[src/rtl/word_byte_serializer.sv]
// word_byte_serializer: turns one accepted 32-bit word into 1..4 byte
// transfers, MSB-lane or LSB-lane first, with no bubble between words.
//
// Ports:
//   clk, reset             clock, synchronous active-high reset
//   in_valid/in_ready      word-side handshake
//   in_data, in_len,       word, byte count minus 1, lane order
//   in_lsb_first           (all latched on accept)
//   out_valid/out_ready    byte-side handshake
//   out_byte, out_last     current byte, final byte of its word
//   busy                   a word is held
//   words_done             completed-word counter, wraps
module word_byte_serializer #(
    parameter int CNT_W = 16
) (
    input  logic             clk,
    input  logic             reset,
    input  logic             in_valid,
    output logic             in_ready,
    input  logic [31:0]      in_data,
    input  logic [1:0]       in_len,
    input  logic             in_lsb_first,
    output logic             out_valid,
    input  logic             out_ready,
    output logic [7:0]       out_byte,
    output logic             out_last,
    output logic             busy,
    output logic [CNT_W-1:0] words_done
);

    typedef enum logic {
        IDLE,
        SEND
    } state_t;

    state_t           state_q, state_nx;
    logic [31:0]      hold_q, hold_nx;
    logic [1:0]       len_q, len_nx;
    logic             lsb_q, lsb_nx;
    logic [1:0]       idx_q, idx_nx;
    logic [CNT_W-1:0] cnt_q, cnt_nx;

    logic             in_acc;
    logic             out_xfer;
    logic [1:0]       lane;

    // lane 0 is [31:24]; LSB-first walks the lanes from the bottom up
    assign lane = lsb_q ? (2'd3 - idx_q) : idx_q;

    always_comb begin
        unique case (lane)
            2'd0:    out_byte = hold_q[31:24];
            2'd1:    out_byte = hold_q[23:16];
            2'd2:    out_byte = hold_q[15:8];
            default: out_byte = hold_q[7:0];
        endcase
    end

    assign out_valid  = (state_q == SEND);
    assign busy       = (state_q == SEND);
    assign out_last   = (state_q == SEND) && (idx_q == len_q);
    assign words_done = cnt_q;

    // a new word may enter while the last byte of the old one leaves
    assign in_ready = !reset &&
                      ((state_q == IDLE) || (out_ready && out_last));

    assign in_acc   = in_valid && in_ready;
    assign out_xfer = out_valid && out_ready;

    always_comb begin
        state_nx = state_q;
        hold_nx  = hold_q;
        len_nx   = len_q;
        lsb_nx   = lsb_q;
        idx_nx   = idx_q;
        cnt_nx   = cnt_q;

        case (state_q)
            IDLE: begin
                if (in_acc) begin
                    hold_nx  = in_data;
                    len_nx   = in_len;
                    lsb_nx   = in_lsb_first;
                    idx_nx   = 2'd0;
                    state_nx = SEND;
                end
            end
            SEND: begin
                if (out_xfer) begin
                    if (out_last) begin
                        cnt_nx   = cnt_q + CNT_W'(1);
                        state_nx = IDLE;
                        if (in_acc) begin
                            hold_nx  = in_data;
                            len_nx   = in_len;
                            lsb_nx   = in_lsb_first;
                            idx_nx   = 2'd0;
                            state_nx = SEND;
                        end
                    end else begin
                        idx_nx = idx_q + 2'd1;
                    end
                end
            end
            default: state_nx = IDLE;
        endcase
    end

    always_ff @(posedge clk) begin
        if (reset) begin
            state_q <= IDLE;
            hold_q  <= 32'h0;
            len_q   <= 2'd0;
            lsb_q   <= 1'b0;
            idx_q   <= 2'd0;
            cnt_q   <= '0;
        end else begin
            state_q <= state_nx;
            hold_q  <= hold_nx;
            len_q   <= len_nx;
            lsb_q   <= lsb_nx;
            idx_q   <= idx_nx;
            cnt_q   <= cnt_nx;
        end
    end

endmodule

[config.mk]
export PLATFORM = asap7
export DESIGN_NAME = word_byte_serializer
export DESIGN_NICKNAME = d
export VERILOG_FILES = /design/src/rtl/word_byte_serializer.sv
export SDC_FILE = /design/constraint.sdc
export NUM_CORES = 1
export LEC_CHECK = 0
export CORE_UTILIZATION = 40
export CORNER = WC
export CTS_CLUSTER_DIAMETER = 40
export DETAILED_ROUTE_END_ITERATION = 8
export DONT_BUFFER_PORTS = 1
export GPL_TIMING_DRIVEN = 1
export PLACE_DENSITY = 0.66
export REMOVE_ABC_BUFFERS = 1
export SLEW_MARGIN = 20
export SYNTH_ARGS = -nofsm -noshare
export SYNTH_HDL_FRONTEND = slang
export SYNTH_SLANG_ARGS = --single-unit
export TNS_END_PERCENT = 20
[constraint.sdc]
# times in ps, capacitances in fF
create_clock -name clk -period 530 [get_ports clk]
set_clock_uncertainty 15 [all_clocks]
set_input_delay 159 -clock clk [delete_from_list [all_inputs] [get_ports clk]]
set_output_delay 159 -clock clk [all_outputs]
set_load 0.5 [all_outputs]
==> results of run 1 <==
layer usage:
| layer | vias up | part of all wire [%] |
|---|---|---|
| M1 | 1120 | - |
| M2 | 1485 | 39 |
| M3 | 144 | 45 |
| M4 | 41 | 11 |
| M5 | 0 | 5.0 |
| M6 | 0 | 0 |
| M7 | - | 0 |
flip-flops by register name, summed over array words and instances, names as in the netlist:
| signal | count |
|---|---|
| hold_q | 32 |
| lsb_q | 1 |
| words_done | 16 |
| idx_q | 2 |
| len_q | 2 |
| busy | 1 |
cells in the final DEF, fill, tap and decap left out, drive strengths merged:
master | synthesis | routed
AO31 | 7 | 7
OA22 | 1 | 1
OR3 | 8 | 8
XNOR2 | 4 | 4
INV | 58 | 58
XOR2 | 4 | 4
AND3 | 9 | 9
AO21 | 55 | 55
AND5 | 3 | 3
AND2 | 4 | 4
OR2 | 4 | 4
OA31 | 3 | 3
OR4 | 7 | 7
OA211 | 47 | 47
DFFHQN | 54 | 54
OR5 | 1 | 1
NOR3 | 4 | 4
BUF | 30 | 17
OA21 | 2 | 2
NAND2 | 10 | 10
AOI21 | 1 | 1
NOR2 | 15 | 15
AND4 | 3 | 3
CKINVDC | 0 | 1
OAI21 | 2 | 2
power groups by stage:
stage | Combinational (mW) | Clock, mW | Sequential (mW)
2_1_floorplan | 0.0220 | 0 | 0.107
3_3_place_gp | 0.0263 | 0 | 0.107
3_5_place_dp | 0.0265 | 0 | 0.107
4_1_cts | 0.0281 | 0.0729 | 0.103
5_1_grt | 0.0296 | 0.0757 | 0.104
6_report | 0.0279 | 0.0726 | 0.103
timing repair:
action / 4_1_cts / 5_1_grt
cloned: 2 / 0
pin swaps: 1 / 0
resized for setup: 5 / 0
setup endpoints to repair: 9 / 9
how the worst min path moves through the flow:
| stage | from | end | slack (ps) | cells past startpoint |
|---|---|---|---|---|
| after global placement | words_done[11]$_SDFFE_PP0P_ | words_done[11]$_SDFFE_PP0P_ | 72 | 1 |
| after floorplan | words_done[11]$_SDFFE_PP0P_ | words_done[11]$_SDFFE_PP0P_ | 68 | 1 |
| after CTS | reset | words_done[12]$_SDFFE_PP0P_ | 21 | 1 |
| after global routing | reset | words_done[12]$_SDFFE_PP0P_ | 14 | 1 |
| after detailed placement | words_done[11]$_SDFFE_PP0P_ | words_done[11]$_SDFFE_PP0P_ | 75 | 1 |
| final | reset | words_done[12]$_SDFFE_PP0P_ | 22 | 1 |
critical path: cells and delay by family (launching register included):
family | cells | cell delay, ps
buf+inv | 1 | 37
compound gates | 2 | 89
flops | 1 | 101
simple gates | 1 | 13
xor+xnor | 1 | 71
through the flow:
step	worst slack, ps	utilization [%]	cells	setup TNS [ps]	area [um^2]
floorplan	-16.7	-	306	-585	39.5
global placement	57.3	41.6	388	0	42.4
detailed placement	53.9	41.6	388	0	42.4
CTS	-55.0	43.5	398	-455	44.4
global route	-70.3	43.5	398	-590	44.4
finish	-51.8	43.5	398	-425	44.4
cell usage after synthesis, drive strengths merged (4+ instances only):
library cell / instances / area share [%]
AND2: 4 / 0.83
AND3: 9 / 1.9
AO21: 55 / 12
AO31: 7 / 3.9
BUF: 30 / 6.1
DFFHQN: 54 / 37
INV: 58 / 6.0
NAND2: 10 / 2.1
NOR2: 15 / 3.3
NOR3: 4 / 1.5
OA211: 47 / 13
OR2: 4 / 0.83
OR3: 8 / 1.7
OR4: 7 / 1.7
XNOR2: 4 / 1.5
XOR2: 4 / 1.6
cell type report:
type | count | share of cell area, %
Sequential cell | 54 | 35.5
Tap cell | 74 | 4.86
Clock inverter | 1 | 0.723
Timing Repair Buffer | 10 | 2.46
Inverter | 58 | 5.75
Clock buffer | 7 | 2.79
Multi-Input combinational cell | 194 | 47.9
cells by family after synthesis:
| family | Yosys count | synth area share, % |
|---|---|---|
| buffers and inverters | 88 | 12.1 |
| AOI/OAI and AO/OA | 118 | 31.7 |
| and+or+nand+nor | 68 | 15.7 |
| DFF | 54 | 37.4 |
| xor gates and xnor gates | 8 | 3.09 |
==> flow_metrics.tcl, run 1 <==
set metrics [dict create \
    status "complete, but fails checks" \
    violations "negative setup slack" \
    internal-power_mw 0.152 \
    power.switching_mw 0.0510 \
    cp.arrival_ps 408 \
    die_area_um2 150 \
    maxCapViolCount 0 \
    cts_tree "built" \
    power_density_nw_per_um2 4590 \
    drtPass1Iterations 3 \
    crit_chain "XOR2x2 -> BUFx12f -> NAND2x2 -> OA211x2 -> AO21x1" \
    cts_root_buffer "BUFx2" \
    pwr-share-seq_pct 50.6 \
    hold_viol_final 0 \
    port_buffers 0 \
    setup_slack_ps -51.8 \
    insertion_delay_ps 95 \
    grtUsagem2_pct 15.0 \
    wirelength_m2_um 327 \
    drt-initial-drc-count 56 \
    drv_slew 0 \
    vias 2790 \
    end_kind "primary output" \
    r2r-end "hold_q[17]$_SDFFE_PP0P_" \
    synth_area_per_cell_um2 0.125 \
    crit_type "reg -> out" \
    diodes 0 \
    hpwl_um 543 \
    worst_ep_required_time_ps 356 \
    startpoint_type "flop" \
    synthCells 336 \
    synthArstFlopShare_pct 0 \
    relSlewSlack_pct 39.5 \
    wirelength_um 837 \
    cp-startpoint "lsb_q$_SDFFE_PP0P_" \
    crit_fanout 8 \
    r2r_start "idx_q[0]$_SDFFE_PP0P_" \
    synth_flop_cell "DFFHQNx1" \
    track_usage_pct 6.89 \
    slowest_stage "DFFHQNx1" \
    p_comb_share_pct 13.7 \
    nNetsFinal 362 \
    ir_drop_v 0.00242 \
    drive_gt1_share_pct 31.2 \
    cts_sinks 54 \
    grt_first_pass_wirelength_um 1330 \
    antenna_left 0 \
    r2r_slack_ps 60 \
    p_leak_nw 546 \
    synth_seq_cells 54 \
    ys_seq_area_share_pct 37.4 \
    rr_worst_depth 6 \
    regArea_um2 15.7 \
    fill_cells 525 \
    dieHeight_um 12.3 \
    ys_warn_count 1 \
    min_period_over_period_pct 110 \
    rsz0062_at_grt "true" \
    clock_path_buffers 2 \
    overflow 0 \
    via_per_inst 7.01 \
    core_um2 102 \
    initial_core_util_pct 41.2 \
    busiest_layer "M2" \
    cpPeakStageDelay_ps 101 \
    whs_ps 21.7 \
    multi_input_area_um2 21.3 \
    cts_setup_buffers 0 \
    wl_per_cell_um 2.10 \
    grt.m3_usage_pct 12.8 \
    synth_area_um2 42.0 \
    grt_max_degree 53 \
    p_total_mw 0.204 \
    min_period_ps 582 \
    p_clk_share_pct 35.6 \
    clk_pin_slew_ps 87 \
    crit_end "out_byte[2]" \
    numCtsBuffers 5 \
    wl_m3_um 379 \
    sw_frac_of_total_pct 25.0 \
    tightestPinTransition_ps 194 \
    clock.fmax_ghz 1.72 \
    worstHoldPathType "in -> reg" \
    final-setup-viol-count 9 \
    wl_m4_um 88 \
    drc 0 \
    yosys.cell_types.count 31 \
    io_pins 67 \
    grt.m4_usage_pct 3.58 \
    area_growth_pct 5.55 \
    place.gp.congestion 0.519 \
    htree_levels 2 \
    die_x_um 12.3 \
    core.rowCount 37 \
    grt_pass1_vias 2699 \
    cts_hold_buf 0 \
]
Note: power is estimated with default switching activity, not from simulation.
==> inputs of run 2 (changes only) <==
--- a/config.mk
+++ b/config.mk
@@ -11,6 +11,7 @@
 export DETAILED_ROUTE_END_ITERATION = 8
 export DONT_BUFFER_PORTS = 1
 export GPL_TIMING_DRIVEN = 1
+export MAX_ROUTING_LAYER = M5
 export PLACE_DENSITY = 0.66
 export REMOVE_ABC_BUFFERS = 1
 export SLEW_MARGIN = 20
==> run 2 against run 1 <==
Net effect: sequential power hardly changed; design area decreased by 2.3%; the run still ends with negative setup slack unresolved; critical endpoint unchanged; die area did not move; final cell count is the same; clock power decreased by 42%.
==> flow_metrics.tcl, run 2 (same netlist as run 1, synthesis figures left out) <==
set metrics [dict create \
    worst_ep_required_time_ps 356 \
    layout_commonest_cell "INVx1" \
    drtPass1Iterations 4 \
    wl_m3_um 369 \
    worstHoldPathType "in -> reg" \
    drive_gt1_share_pct 30.9 \
    tns_ps -390 \
    grt_pass1_vias 2650 \
    cts_setup_buffers 0 \
    place.gp.congestion 0.564 \
    clock.fmax_ghz 1.73 \
    nNetsFinal 362 \
    area_growth_pct 3.15 \
    cts_tree "built" \
    clk_pin_slew_ps 80 \
    initial_core_util_pct 41.2 \
    placed_area_um2 42.4 \
    r2r_slack_ps 58 \
    p_leak_nw 528 \
    power_density_nw_per_um2 3990 \
    dieHeight_um 12.3 \
    startpoint_type "flop" \
    drt-initial-drc-count 76 \
    via_per_inst 7.04 \
    core_um2 102 \
    numCtsBuffers 5 \
    grt_first_pass_wirelength_um 1290 \
    final_cell_area_um2 43.4 \
    dp_cells 388 \
    cp.arrival_ps 403 \
    antenna_left 0 \
    regArea_um2 15.7 \
    io_pins 67 \
    hold_viol_final 0 \
    htree_levels 2 \
    largest_reg_flops 32 \
    p_total_mw 0.173 \
    vias 2803 \
    cts_sinks 54 \
    cts_root_buffer "BUFx2" \
    dp_worst_setup_slack_ps 52.8 \
    relSlewSlack_pct 38.3 \
    die_area_um2 150 \
    multi_input_area_um2 21.2 \
    layout_common_cells "57 x INVx1, 54 x DFFHQNx1, 53 x AO21x1, 47 x OA211x2, 14 x NOR2x1" \
    crit_fanout 8 \
    grt_max_degree 53 \
    core.rowCount 37 \
    min_period_ps 577 \
    regMostFlops "hold_q" \
    min_period_over_period_pct 109 \
    wirelength_m2_um 327 \
    clock_path_buffers 2 \
    tightestPinTransition_ps 197 \
    ir_drop_v 0.00155 \
    end_kind "primary output" \
    diodes 0 \
    insertion_delay_ps 92 \
    hpwl_um 538 \
    overflow 0 \
    die_x_um 12.3 \
    fin_util_pct 42.5 \
    drc 0 \
    crit_type "reg -> out" \
    fill_cells 510 \
    final-setup-viol-count 9 \
    rsz0062_at_grt "true" \
    maxCapViolCount 0 \
    wl_m4_um 79 \
    status "complete, but fails checks" \
    wl_per_cell_um 2.07 \
    cts_hold_buf 0 \
    stdcell_count 398 \
    drv_slew 0 \
    violations "negative setup slack" \
    port_buffers 0 \
    setup_slack_ps -47.0 \
    whs_ps 25.5 \
    track_usage_pct 8.77 \
    wirelength_um 823 \
]
-- run 2: metal layers --
layer  part of all wire, %  global-route usage [%]
M7                       0                       -
M5                     5.7                    2.71
M2                      40                    14.5
M6                       0                       -
M4                     9.6                    3.56
M3                      45                    12.4
-- run 2: repair_timing --
| item | CTS | global route |
|---|---|---|
| gates cloned | 1 | 1 |
| gates resized for setup | 2 | 2 |
| pin swaps | 0 | 1 |
| setup endpoints to repair | 9 | 9 |
| endpoints found under the hold margin | 0 | 0 |
-- run 2: worst max-delay path, stage by stage (launching register included) --
cell      delay [ps]
DFFHQNx1         100
XOR2x2            73
BUFx12f           36
NAND2x1           13
OA211x2           53
AO21x1            35
-- run 2: final cells by class --
cell class,count,share of cell area (%)
Multi-Input combinational cell,194,48.9
Clock inverter,3,0.571
Tap cell,74,4.97
Timing Repair Buffer,10,2.52
Inverter,58,5.88
Sequential cell,54,36.3
Clock buffer,5,0.840
-- run 2: where the power goes --
part	internal, mW	switching, mW	total (mW)
sequential	0.100	0.00247	0.103
combinational	0.0128	0.0147	0.0278
clock	0.0103	0.0318	0.0421
-- run 2: final timing paths --
| path | start | depth (start not counted) | to |
|---|---|---|---|
| setup / recovery | idx_q[0]$_SDFFE_PP0P_ | 5 | out_byte[2] |
| setup reg to reg | idx_q[0]$_SDFFE_PP0P_ | 6 | hold_q[1]$_SDFFE_PP0P_ |
| hold reg to reg | words_done[11]$_SDFFE_PP0P_ | 1 | words_done[11]$_SDFFE_PP0P_ |
| hold / removal | reset | 1 | words_done[12]$_SDFFE_PP0P_ |
==> inputs of run 3 (changes only) <==
--- a/config.mk
+++ b/config.mk
@@ -5,6 +5,7 @@
 export SDC_FILE = /design/constraint.sdc
 export NUM_CORES = 1
 export LEC_CHECK = 0
+export ABC_AREA = 1
 export CORE_UTILIZATION = 40
 export CORNER = WC
 export CTS_CLUSTER_DIAMETER = 40
==> run 3 against run 2 <==
Net effect: the run still ends with negative setup slack unresolved; via count decreased by 7.9%; hold slack gained 2.4 ps; clock-buffer cell count stayed put; utilization rose by 1.6 points; global-route usage shrank 0.62 points; largest cell class unchanged.
==> flow_metrics.tcl, run 3 <==
set metrics [dict create \
    core.rowCount 38 \
    synth_area_per_cell_um2 0.126 \
    tns_ps -352 \
    cts_sinks 54 \
    min_period_over_period_pct 109 \
    final_cell_area_um2 46.7 \
    cts_hold_buf 0 \
    antenna_left 0 \
    ys_warn_count 1 \
    dp_cells 415 \
    yosys.cell_count.top_type "NOR2x1" \
    drive_gt1_share_pct 26.8 \
    relSlewSlack_pct 58.0 \
    status "complete, but fails checks" \
    layout_common_cells "55 x NOR2x1, 54 x DFFHQNx1, 43 x AND2x2, 43 x OAI21x1, 34 x INVx1" \
    drtPass1Iterations 2 \
    grt_max_degree 23 \
    fin_util_pct 44.1 \
    tightestPinTransition_ps 134 \
    yosys-top-cells-area "DFFHQNx1 37%, OAI21x1 12%, NOR2x1 11%, AND2x2 8.7%, AOI22x1 4.1%" \
    p_leak_nw 530 \
    nNetsFinal 393 \
    synth_common_cells "56 x NOR2x1, 54 x DFFHQNx1, 43 x AND2x2, 43 x OAI21x1, 37 x INVx1" \
    regMostFlops "hold_q" \
    initial_core_util_pct 40.7 \
    largest_reg_flops 32 \
    setup_slack_ps -48.6 \
    track_usage_pct 8.14 \
    power_density_nw_per_um2 4000 \
    insertion_delay_ps 89 \
    cts_tree "built" \
    placed_area_um2 45.2 \
    synthArstFlopShare_pct 0 \
    synth_seq_cells 54 \
    drc 0 \
    stdcell_count 430 \
    synth_area_um2 43.1 \
    grt_first_pass_wirelength_um 1220 \
    hold_path.startpoint "reset" \
    hold_depth 1 \
    yosys.cell_types.count 24 \
    layout_commonest_cell "NOR2x1" \
    area_growth_pct 8.32 \
    io_pins 67 \
    drt-initial-drc-count 48 \
    holdPathEnd "words_done[10]$_SDFFE_PP0P_" \
    wirelength_um 736 \
    cts_root_buffer "BUFx2" \
    yosys.area.top_type "DFFHQNx1" \
    clock.fmax_ghz 1.73 \
    vias 2582 \
    final-setup-viol-count 9 \
    htree_levels 2 \
    ys_seq_area_share_pct 36.5 \
    die_x_um 12.4 \
    via_per_inst 6.00 \
    dp_worst_setup_slack_ps -5.01 \
    yosysTopAreaCellShare_pct 36.5 \
    diodes 0 \
    startpoint_type "flop" \
    wl_per_cell_um 1.71 \
    drv_slew 0 \
    synth_flop_cell "DFFHQNx1" \
    whs_ps 27.9 \
    worst_ep_required_time_ps 356 \
    place.gp.congestion 0.560 \
    r2r_slack_ps 63 \
    ir_drop_v 0.00211 \
    clock_path_buffers 2 \
    hpwl_um 565 \
    cp.arrival_ps 405 \
    core_um2 106 \
    crit_fanout 6 \
    dieHeight_um 12.4 \
    numCtsBuffers 5 \
    maxCapViolCount 0 \
    rsz0062_at_grt "true" \
    r2r_start "idx_q[0]$_SDFFE_PP0P_" \
    violations "negative setup slack" \
    rr_worst_depth 9 \
    r2r-end "hold_q[9]$_SDFFE_PP0P_" \
    port_buffers 0 \
    end_kind "primary output" \
    crit_type "reg -> out" \
    grt_pass1_vias 2660 \
    p_total_mw 0.187 \
    overflow 0 \
    worstHoldPathType "in -> reg" \
    clk_pin_slew_ps 77 \
    hold_viol_final 0 \
    min_period_ps 579 \
    synthCells 343 \
    die_area_um2 153 \
]
[run 3: changes by cell type after synthesis, moves of 6 or more]
cell	previous run	this run
AND2x2	4	43
AOI21x1	1	12
INVx1	58	37
OAI21x1	2	43
AO21x1	53	14
AOI22x1	0	12
OA211x2	47	0
NAND2x1	10	17
AO31x2	7	0
OA21x2	2	8
OR4x1	6	0
NOR2x1	14	56
OR3x1	8	1
BUFx2	21	5
[run 3: critical path, cell delays in order (launching register included)]
cell and delay, ps:
DFFHQNx1 106, XNOR2x2 76, BUFx6f 36, OA21x2 35
AO21x1 36, AOI22x1 23
[run 3: logic make-up after synthesis]
logic type	Yosys count	synth area share, %
AO/OA/AOI/OAI	90	23.9
AND/OR/NAND/NOR	138	29.6
flip-flops	54	36.5
buffers and inverters	53	6.87
XOR/XNOR	8	3.05
[run 3: layout make-up]
class,instances,area (um^2)
clock buffers,5,0.365
clock inverters,2,0.175
fillers,538,59.2
inverters,37,1.71
multi-input cells,236,24.4
flip-flops and latches,54,15.7
well taps,76,2.22
repair buffers,20,2.03
[run 3: repair_timing]
item / 4_1_cts / 5_1_grt
resized for setup: 8 / 0
pin swaps: 3 / 2
setup endpoints to repair: 9 / 9
setup buffers: 8 / 0
[run 3: power by group]
group | switching [mW] | leakage [nW] | internal, mW
registers | 0.00305 | 144 | 0.102
clock network | 0.0305 | 7.54 | 0.00949
logic | 0.0212 | 378 | 0.0199
total | 0.0547 | 530 | 0.131
[run 3: worst max path at each step]
stage                       endpoint  slack (ps)  depth (start not counted)                from
2_1_floorplan  idx_q[0]$_SDFFE_PP0P_        -125                          3               reset
3_3_place_gp             out_byte[2]           3                          4  lsb_q$_SDFFE_PP0P_
3_5_place_dp             out_byte[2]          -5                          4  lsb_q$_SDFFE_PP0P_
4_1_cts                  out_byte[1]         -57                          5  lsb_q$_SDFFE_PP0P_
5_1_grt                  out_byte[1]         -71                          5  lsb_q$_SDFFE_PP0P_
6_report                 out_byte[1]         -49                          5  lsb_q$_SDFFE_PP0P_
[run 3: metal layers]
metal | up-vias | GRT usage (%) | wire [um]
M7 | - | - | 0
M6 | 0 | - | 0
M5 | 0 | 3.08 | 50
M4 | 47 | 2.63 | 51
M3 | 96 | 11.4 | 324
M2 | 1328 | 13.7 | 310
M1 | 1111 | - | -
